File: src/rtl/pix_stream_src_p.sv
// pix_stream_src_p: reads one HEIGHT x WIDTH frame from a synchronous-read
// image RAM (one P-pixel word per address) and emits it in raster order on a
// valid/ready stream with start-of-line / end-of-frame flags. A 2-entry skid
// FIFO absorbs the one-cycle RAM latency so stalls never drop or repeat words.
// Optional build macro PIXSRC_ZPAD_EN: wraps the frame with one all-zero row
// above and below (HEIGHT+2 rows); zero words are injected without RAM reads.
module pix_stream_src_p #(
    parameter int WIDTH  = 256,
    parameter int HEIGHT = 256,
    parameter int BITW   = 8,
    parameter int P      = 4,
    parameter int ADDRW  = $clog2(WIDTH * HEIGHT / P)
) (
    input  logic              clk,
    input  logic              rst,
    input  logic              start,
    output logic              busy,
    output logic              done,
    output logic              mem_rd_en,
    output logic [ADDRW-1:0]  mem_rd_addr,
    input  logic [P*BITW-1:0] mem_rd_data,
    output logic              out_valid,
    input  logic              out_ready,
    output logic [P*BITW-1:0] out_pix_vec,
    output logic              out_sol,
    output logic              out_eof
);

    localparam int WPR    = WIDTH / P;
    localparam int NWORDS = WPR * HEIGHT;
`ifdef PIXSRC_ZPAD_EN
    localparam int ROWS   = HEIGHT + 2;
    localparam int TOTAL  = ROWS * WPR;
    localparam int SRCW   = $clog2(TOTAL + 1);
`else
    localparam int ROWS   = HEIGHT;
`endif
    localparam int COLW   = $clog2(WIDTH + 1);
    localparam int ROWW   = $clog2(ROWS + 1);

    typedef enum logic [1:0] {IDLE, RUN, FLUSH} state_t;

    state_t            state;
    state_t            state_nxt;

    logic [ADDRW-1:0]  rd_addr;
    logic              inflight;
    logic [P*BITW-1:0] fifo_mem [2];
    logic              wr_ptr;
    logic              rd_ptr;
    logic [1:0]        count;
    logic [COLW-1:0]   col;
    logic [ROWW-1:0]   row;
    logic              eof_sent;

    logic              start_acc;
    logic              pop;
    logic              push;
    logic              slot;
    logic              rd_fire;
    logic              last_issue;
    logic              flush_ok;
    logic [2:0]        occ;
    logic [P*BITW-1:0] push_data;

    assign start_acc = (state == IDLE) && start;
    assign pop       = out_valid && out_ready;
    // Words already owned (stored + returning) after this cycle's pop; a new
    // issue is allowed only while that leaves a free FIFO slot for it.
    assign occ       = 3'(count) + 3'(inflight) - 3'(pop);
    assign slot      = (state == RUN) && (occ < 3'd2);

`ifdef PIXSRC_ZPAD_EN
    logic [SRCW-1:0] src_idx;
    logic            in_data;
    logic            zero_fire;

    assign in_data    = (src_idx >= SRCW'(WPR)) && (src_idx < SRCW'(WPR * (HEIGHT + 1)));
    assign rd_fire    = slot && in_data;
    // Zero words push the same cycle, so they wait for any returning read
    // to land first to keep raster order.
    assign zero_fire  = slot && !in_data && !inflight;
    assign last_issue = (rd_fire || zero_fire) && (src_idx == SRCW'(TOTAL - 1));
    assign push       = inflight || zero_fire;
    assign push_data  = zero_fire ? '0 : mem_rd_data;

    // Source position across the padded frame (zero rows plus RAM rows)
    always_ff @(posedge clk) begin
        if (rst || start_acc) begin
            src_idx <= '0;
        end else if (rd_fire || zero_fire) begin
            src_idx <= src_idx + SRCW'(1);
        end
    end
`else
    assign rd_fire    = slot;
    assign last_issue = rd_fire && (rd_addr == ADDRW'(NWORDS - 1));
    assign push       = inflight;
    assign push_data  = mem_rd_data;
`endif

    assign flush_ok = (count == 2'd0) && !inflight && eof_sent;

    // FSM state register
    always_ff @(posedge clk) begin
        if (rst) begin
            state <= IDLE;
        end else begin
            state <= state_nxt;
        end
    end

    // FSM next-state logic
    always_comb begin
        state_nxt = state;
        unique case (state)
            IDLE:    if (start)      state_nxt = RUN;
            RUN:     if (last_issue) state_nxt = FLUSH;
            FLUSH:   if (flush_ok)   state_nxt = IDLE;
            default:                 state_nxt = IDLE;
        endcase
    end

    // FSM outputs
    always_comb begin
        busy      = (state != IDLE);
        done      = (state == FLUSH) && flush_ok;
        mem_rd_en = rd_fire;
    end

    // RAM word address, one step per issued read, wrapping at frame end
    always_ff @(posedge clk) begin
        if (rst || start_acc) begin
            rd_addr <= '0;
        end else if (rd_fire) begin
            rd_addr <= (rd_addr == ADDRW'(NWORDS - 1)) ? '0 : rd_addr + ADDRW'(1);
        end
    end

    assign mem_rd_addr = rd_addr;

    // Read-in-flight flag: RAM data is valid the cycle after the strobe
    always_ff @(posedge clk) begin
        if (rst) begin
            inflight <= 1'b0;
        end else begin
            inflight <= rd_fire;
        end
    end

    // 2-entry skid FIFO; push into the slot a simultaneous pop is vacating
    always_ff @(posedge clk) begin
        if (rst) begin
            for (int unsigned i = 0; i < 2; i++) begin
                fifo_mem[i] <= '0;
            end
            wr_ptr <= 1'b0;
            rd_ptr <= 1'b0;
            count  <= 2'd0;
        end else begin
            if (push) begin
                fifo_mem[wr_ptr] <= push_data;
                wr_ptr           <= ~wr_ptr;
            end
            if (pop) begin
                rd_ptr <= ~rd_ptr;
            end
            count <= count + 2'(push) - 2'(pop);
        end
    end

    assign out_valid   = (count != 2'd0);
    assign out_pix_vec = out_valid ? fifo_mem[rd_ptr] : '0;
    assign out_sol     = out_valid && (col == '0);
    assign out_eof     = out_valid && (row == ROWW'(ROWS - 1)) && (col == COLW'(WIDTH - P));

    // Output raster position, advancing on each transfer
    always_ff @(posedge clk) begin
        if (rst || start_acc) begin
            col <= '0;
            row <= '0;
        end else if (pop) begin
            if (col == COLW'(WIDTH - P)) begin
                col <= '0;
                row <= row + ROWW'(1);
            end else begin
                col <= col + COLW'(P);
            end
        end
    end

    // Remembers that the frame's last word has left, gating the done pulse
    always_ff @(posedge clk) begin
        if (rst || start_acc) begin
            eof_sent <= 1'b0;
        end else if (pop && out_eof) begin
            eof_sent <= 1'b1;
        end
    end

endmodule
File: config.mk
export PLATFORM = ihp-sg13g2
export DESIGN_NAME = pix_stream_src_p
export DESIGN_NICKNAME = d
export VERILOG_FILES = /design/src/rtl/pix_stream_src_p.sv
export SDC_FILE = /design/constraint.sdc
export NUM_CORES = 1
export LEC_CHECK = 0
export BUFFER_PORTS_ARGS = -buffer_cell sg13g2_buf_2
export CAP_MARGIN = 5
export CORE_AREA = 20 20 148 151
export CTS_BUF_LIST = sg13g2_buf_8
export CTS_CLUSTER_DIAMETER = 30
export CTS_CLUSTER_SIZE = 8
export DETAILED_ROUTE_END_ITERATION = 12
export DIE_AREA = 0 0 168 171
export PLACE_DENSITY = 0.93
export SYNTH_ARGS = -nofsm -noshare
export SYNTH_HDL_FRONTEND = slang
export SYNTH_SLANG_ARGS = --single-unit
File: constraint.sdc
create_clock -name clk -period 1.4 [get_ports clk]
set_input_delay 0.07 -clock clk [delete_from_list [all_inputs] [get_ports clk]]
set_output_delay 0.07 -clock clk [all_outputs]
set_load 0.01 [all_outputs]
==> metrics.md, run 1 <==
| Metric | Value |
|---|---|
| Height of the die | between 150 and 200 µm |
| DP HPWL | ~15,000 µm |
| Placeable core region | 15,900 µm² |
| Skew final | roughly 0.0043 ns |
| First-pass GRT wire length | 29,000 µm |
| Non-filler instance count after layout | 809 |
| Dominant cell by count in the synthesized netlist | sg13g2_dfrbpq_1 |
| Fraction of post-synthesis cell area in the top cell type by area | ~54% |
| Top FF cell, synth | sg13g2_dfrbpq_1 |
| Number of hold violations in the final report | 0 |
| Hold depth | 3 |
| Tightest Hold Check Type | in2reg |
| Worst-case reg-to-reg path depth | 6 |
| Post-CTS repair timing setup buffer count | 0 |
| Category of the worst setup path capture point | output port |
| Detailed-routing iteration count for the pre-antenna-repair pass | 4 |
| Slack of the worst reg-to-reg path | 0.17 ns |
| Global Route Metal4 Usage | 0.453% |
| Fin crit share | 90.7% |
| Diodes inserted | 0 |
| Number of levels in the clock H-tree | 4 |
| Number of nets with antenna violations after routing | 0 |
| Final Worst Setup Slack | 0.130 ns |
| Total negative setup slack | 0 ns |
| Metal3 track demand over resource | 12.2% |
| Tapcells | 0 |
| Post-synth design cell area | between 9000 and 10,000 µm² |
| Share of cells above drive strength 1 | about 15% |
| Via-to-Cell Ratio | 5.68 |
| Leading post-synthesis cells by instance count | 103 x sg13g2_dfrbpq_1, 76 x sg13g2_nand2_1, 67 x sg13g2_nand2b_1, 51 x sg13g2_a21oi_1, 45 x sg13g2_o21ai_1 |
| Row count | 33 |
| Reg-to-Reg Start | count[1]$_SDFF_PP0_ |
| Average cell area after synthesis | 16.1 µm² |
| Pwr Total | 6.03 mW |
| Number of antenna violations at the first check in global routing | 0 |
| CP Class | reg2out |
| Unrepaired setup endpoints after global routing | false |
| Count of routing violations after the opening detailed-route iteration | between 300 and 400 |
| Startpoint of the tightest hold check path | mem_rd_data[8] |
| Number of primary I/O pins | about 90 |
| Placer's final routability congestion estimate | 0.519 |
| Number of max-slew violations in the final report | 0 |
| Instance count after placement with tap cells included | ~800 |
| Status | finished with violations |
| Gate Count Post-Synth | 579 |
| Remaining max-slew budget at the tightest pin | 84.3% |
| Clock Root Buffer | sg13g2_buf_8 |
| DIE AREA | ~29,000 µm² |
| # Max-Cap Violations | 0 |
| Wire length after detailed routing | 18,500 µm |
| Terminating pin of the worst hold path | fifo_mem[1][8]$_SDFFCE_PN0P_ |
| Initial Util | 58.7% |
| Source-to-sink clock delay at the later pin of the worst-skew pair | 0.23 ns |
| Final core area utilization | between 70% and 80% |
| Final count of negative-setup-slack endpoints | 0 |
| Total congestion overflow after global routing | 0 |
| Largest net degree at the start of global routing | 17 |
| Metal2 track demand over resource | 24.0% |
| Critical Path Start Type | flip-flop |
| Layout-stage area growth over the synthesis result | 22.3% |
| Peak supply drop | 0.00920 V |
| Max-fanout violation count | 1 |
| Clock tree from TritonCTS | done |
| Final non-filler cell area | 11,400 µm² |
| Count of port buffers added during placement | 87 |
| Width of the die | 168 µm |
| Buffer depth of the longest clock path | 2 |
| Number of register bits inferred by synthesis | 103 |
| Critical path data required time | 1.33 ns |
| DRC | 0 |
| Maximum fanout along the worst path | 7 |
| Post-route worst hold slack | 0.0140 ns |
| Leakage | around 350 nW |
| Wire length per cell after detailed routing | roughly 23 µm |
| Register area share after synthesis | 54.0% |
| Total number of vias | 4,598 |
| Period minus WS final | between 1 and 1.5 ns |
| Dominant cell type by area after synthesis | sg13g2_dfrbpq_1 |
| Total power per unit cell area | 527 nW/µm² |
| CTS clk-pin slew, worst paths | 0.03 ns |
| Yosys warns | 1 |
| Destination of the worst register-to-register timing path | mem_rd_addr[6]$_SDFFE_PP0P_ |
| Number of sinks driven by the clock tree | around 100 |
| Failing checks | fanout limit |
| Worst setup slack after placement | 0.190 ns |
| Transition at the pin with the smallest max-transition slack | 0.392 ns |
| Highest-utilization routing layer at the global route stage | Metal2 |
| Top achievable clock speed | 0.787 GHz |
| Post-synth cell types | 37 |
| Top cells by area, synth | sg13g2_dfrbpq_1 54%, sg13g2_nand2b_1 6.5%, sg13g2_nand2_1 5.9% |
| Final #Nets | ~840 |
| Filler instances | 687 |
| Critical path data arrival time | 1.20 ns |
| Via count of the first global-routing pass | 4,516 |
| Placed Instance Area | 10,900 µm² |
| GRT Util Overall | under 10% |
| Num CTS Buffers | 17 |
## power by group
part	internal [mW]	total, mW	switching, mW
registers	4.06	4.09	0.0301
clock network	0.905	1.62	0.716
logic	0.127	0.313	0.186
total	5.09	6.03	0.932
## worst max-delay path: stages (launching register included)
cell	delay [ns]
sg13g2_dfrbpq_1	0.23
sg13g2_nand3b_1	0.18
sg13g2_nor3_2	0.21
sg13g2_nand2_1	0.09
sg13g2_nor3_1	0.13
sg13g2_buf_2	0.13
## kinds of logic (layout without fill, tap and decap cells)
kind of cell	after synthesis	after routing	share of synthesized area, %
and+or+nand+nor	235	235	22.2
xor gates and xnor gates	20	20	3.11
muxes	1	1	0.194
other	1	103	0.0777
DFF	103	103	54.0
buffers and inverters	87	215	6.84
AOI/OAI and AO/OA	132	132	13.6
## per-layer routing
metal / vias to the layer above / wire [µm] / share of wire [%]
Metal2: 2055 / 10100 / 55
Metal4: 0 / 906 / 4.9
Metal3: 194 / 7510 / 41
Metal1: 2349 / - / -
Metal5: - / 0 / 0
## worst max path at each step
stage                                     start                            end  slack, ns
global placement            inflight$_SDFF_PP0_  fifo_mem[1][16]$_SDFFCE_PN0P_       0.27
global route                col[7]$_SDFFE_PP0P_                        out_eof      0.006
floorplan           mem_rd_addr[0]$_SDFFE_PP0P_   mem_rd_addr[12]$_SDFFE_PP0P_       0.32
detailed placement          inflight$_SDFF_PP0_  fifo_mem[1][23]$_SDFFCE_PN0P_       0.19
finish                      col[7]$_SDFFE_PP0P_                        out_eof       0.13
CTS                         count[1]$_SDFF_PP0_                out_pix_vec[29]       0.01
## layout make-up
cell class / instances / area, µm² / share of cell area [%]
Multi-Input combinational cell: 388 / 3650 / 32.0
Tie cell: 103 / 748 / 6.54
Inverter: 45 / 247 / 2.16
Sequential cell: 103 / 5050 / 44.2
Clock inverter: 9 / 49.0 / 0.429
Timing Repair Buffer: 144 / 1280 / 11.2
Clock buffer: 17 / 401 / 3.51
## timing repair
item / in CTS / in global routing
resized for setup: 0 / 2
endpoints found under the setup margin: 0 / 20
endpoints found under the hold margin: 1 / 2
hold buffers: 1 / 2
## placed cells by master (no fill, tap or decap), drive strengths merged, types with 11 or more instances in the layout
master / synthesis / final
buf: 42 / 158
dfrbpq: 103 / 103
tiehi: 1 / 103
nand2: 76 / 76
nand2b: 68 / 68
inv: 45 / 54
a21oi: 52 / 52
o21ai: 45 / 45
a22oi: 32 / 32
nor2: 31 / 31
nand3: 13 / 13
xor2: 13 / 13
nor3: 11 / 11
## sequential cells by signal, indices dropped and copies added, names as in the netlist, named ones only
register,flops
row,9
state,2
col,7
rd_ptr,1
eof_sent,1
count,2
mem_rd_addr,14
inflight,1
wr_ptr,1
fifo_mem,64
Power figures use the tool's default switching activity.
==> run 2: changes to the inputs <==
Settings changed: CORE_AREA 20 20 148 151 to 20 20 198 201, DIE_AREA 0 0 168 171 to 0 0 218 221, PLACE_DENSITY 0.93 to 0.58, SLEW_MARGIN from default to 10.
==> run 2 against run 1 <==
Against the previous run: the flow still finishes with violations (fanout limit); utilization shrank 34 points; maximum frequency up 2.0%; cell count is 3.2% higher; combinational power up 11%; global-route usage down 3.7 points; via count shrank 6.4%; power is 0.76% higher; clock-buffer cell count unchanged; clock power is essentially flat; critical path depth up 2; critical path type is now reg2reg; largest cell class unchanged; highest routed layer unchanged.
==> metrics.md, run 2 (same netlist as run 1, synthesis figures left out) <==
| Metric | Value |
|---|---|
| GRT Util Overall | just over 5% |
| Top achievable clock speed | 0.803 GHz |
| Count of port buffers added during placement | 87 |
| Buffer depth of the longest clock path | 2 |
| Total buffers and inverters traversed by the critical path | 2 |
| Slowest library cell on the worst path | sg13g2_dfrbpq_1 |
| Number of sinks driven by the clock tree | 103 |
| Diodes inserted | 0 |
| Terminating pin of the worst hold path | fifo_mem[1][29]$_SDFFCE_PN0P_ |
| Via count of the first global-routing pass | 4,508 |
| Number of levels in the clock H-tree | 4 |
| Failing checks | fanout limit |
| Area of the multi-input gates | 3650 µm² |
| DRC | 0 |
| Source-to-sink clock delay at the later pin of the worst-skew pair | ~0.24 ns |
| CTS clk-pin slew, worst paths | 0.03 ns |
| Non-filler instance count after layout | between 800 and 900 |
| Total negative setup slack | 0 ns |
| Final Worst Setup Slack | 0.155 ns |
| Reg-to-Reg Start | count[0]$_SDFF_PP0_ |
| Sequential cell area | between 5000 and 6000 µm² |
| Transition at the pin with the smallest max-transition slack | 0.463 ns |
| Largest register FFs | 64 |
| Destination of the worst register-to-register timing path | mem_rd_addr[6]$_SDFFE_PP0P_ |
| Tightest Hold Check Type | in2reg |
| Worst-case reg-to-reg path depth | 7 |
| Filler instances | just over 2,000 |
| Fin crit share | 88.9% |
| Detailed-routed wire length on Metal4 | 199 µm |
| Placed Instance Area | 10,900 µm² |
| Layout-stage area growth over the synthesis result | 26.8% |
| Count of routing violations after the opening detailed-route iteration | 127 |
| Placeable core region | ~32,000 µm² |
| # Max-Cap Violations | 0 |
| Total congestion overflow after global routing | 0 |
| Share of cells above drive strength 1 | 15.1% |
| Final #Nets | roughly 860 |
| Detailed-routing iteration count for the pre-antenna-repair pass | 4 |
| Worst setup slack after placement | 0.0894 ns |
| WL Metal2 | 9360 µm |
| Final count of negative-setup-slack endpoints | 0 |
| Largest net degree at the start of global routing | 17 |
| Category of the worst setup path capture point | flip-flop |
| Max-fanout violation count | 1 |
| Width of the die | 218 µm |
| Highest cell delay on the worst timing path | 0.22 ns |
| Peak supply drop | 0.00704 V |
| Status | finished with violations |
| Startpoint of the tightest hold check path | mem_rd_data[29] |
| Cell chain of the critical path | nor2b_2, nor2_1, o21ai_1, buf_1, buf_1, o21ai_1, a21oi_1 |
| Remaining max-slew budget at the tightest pin | roughly four fifths |
| Clock Root Buffer | sg13g2_buf_8 |
| Skew final | 0.00966 ns |
| Number of antenna violations at the first check in global routing | 0 |
| CP Class | reg2reg |
| Total number of vias | 4,303 |
| Height of the die | 221 µm |
| Critical path data arrival time | 1.35 ns |
| Wire length per cell after detailed routing | 21.6 µm |
| Final non-filler cell area | roughly 12,000 µm² |
| DP HPWL | 14,100 µm |
| Placer's final routability congestion estimate | approximately 0.50 |
| Launch point of the critical path | count[0]$_SDFF_PP0_ |
| WL Metal3 | 8510 µm |
| Instance count after placement with tap cells included | 777 |
| First-pass GRT wire length | 28,300 µm |
| Initial Util | between 20% and 30% |
| Total power per unit cell area | between 500 and 600 nW/µm² |
| Number of hold violations in the final report | 0 |
| Largest register by flop count | fifo_mem |
| Hold depth | 3 |
| Period minus WS final | between 1 and 1.5 ns |
| Tapcells | 0 |
| Slack of the worst reg-to-reg path | ~0.15 ns |
| Leakage | ~1300 nW |
| Number of primary I/O pins | 88 |
| Critical Path Start Type | flip-flop |
| Critical path data required time | approximately 1.5 ns |
| Num CTS Buffers | 17 |
| Category of cells accounting for the largest share of critical-path delay | compound AO/OA/AOI/OAI gates |
| Clock tree from TritonCTS | done |
| Number of nets with antenna violations after routing | 0 |
| Via-to-Cell Ratio | approximately 5 |
| Unrepaired setup endpoints after global routing | false |
| Maximum fanout along the worst path | 5 |
| DIE AREA | just under 50,000 µm² |
| Highest-count cells in the layout ignoring fill and taps | 103 x sg13g2_dfrbpq_1, 103 x sg13g2_tiehi, 94 x sg13g2_buf_2 |
| Logic depth of the worst setup path including buffers | 7 |
| Row count | 47 |
| Wire length after detailed routing | 18,100 µm |
| Number of max-slew violations in the final report | 0 |
## run 2: cell types whose count changed in the layout (fill, tap and decap cells not counted)
cell and change:
sg13g2_buf_8 -1, sg13g2_buf_4 +1, sg13g2_buf_1 -4, sg13g2_dlygate4sd3_1 +25, sg13g2_buf_2 +5
## run 2: how the worst max path moves through the flow
stage / endpoint / slack (ns)
final: mem_rd_addr[6]$_SDFFE_PP0P_ / 0.15
after global routing: mem_rd_addr[6]$_SDFFE_PP0P_ / 0.01
after CTS: out_pix_vec[31] / 0.01
after detailed placement: mem_rd_addr[6]$_SDFFE_PP0P_ / 0.09
after global placement: mem_rd_addr[0]$_SDFFE_PP0P_ / 0.12
after floorplan: mem_rd_addr[12]$_SDFFE_PP0P_ / 0.32
## run 2: timing repair
item                       CTS  global route
hold endpoints to repair    26             4
hold buffers                25             3
pin swaps                    1             1
resized for setup            0             2
setup buffers                2             2
cloned                       0             0
setup endpoints to repair    1            16
## run 2: cell type report
cell class / count / area share [%]
sequential: 103 / 42.6
inverter: 45 / 2.08
multi-input combinational: 388 / 30.9
tie: 103 / 6.31
timing repair buffer: 170 / 14.3
clock inverter: 9 / 0.414
clock buffer: 17 / 3.39
## run 2: metal layers
metal   track usage (%)  vias to the layer above  share of wire (%)
Metal1                -                     2395                  -
Metal4                0                        0                1.1
Metal3             8.81                       43                 47
Metal5                0                        -                  0
Metal2             12.0                     1865                 52
## run 2: where the power goes
part | internal [mW] | switching, mW
logic | 0.162 | 0.184
registers | 4.06 | 0.0283
clock network | 0.905 | 0.729
## run 2: tightest hold or removal path: stages
cell,delay [ns]
sg13g2_buf_2,0.06
sg13g2_nand2_1,0.03
sg13g2_o21ai_1,0.04
## run 2: metrics by stage
stage	utilization (%)	hold WS (ns)	power, mW
after floorplan	-	0.166	4.32
after global placement	34.5	0.244	4.43
after detailed placement	34.5	0.246	4.43
after CTS	37.3	0.000362	6.13
after global routing	37.5	0.00177	6.28
final	37.5	0.0107	6.07
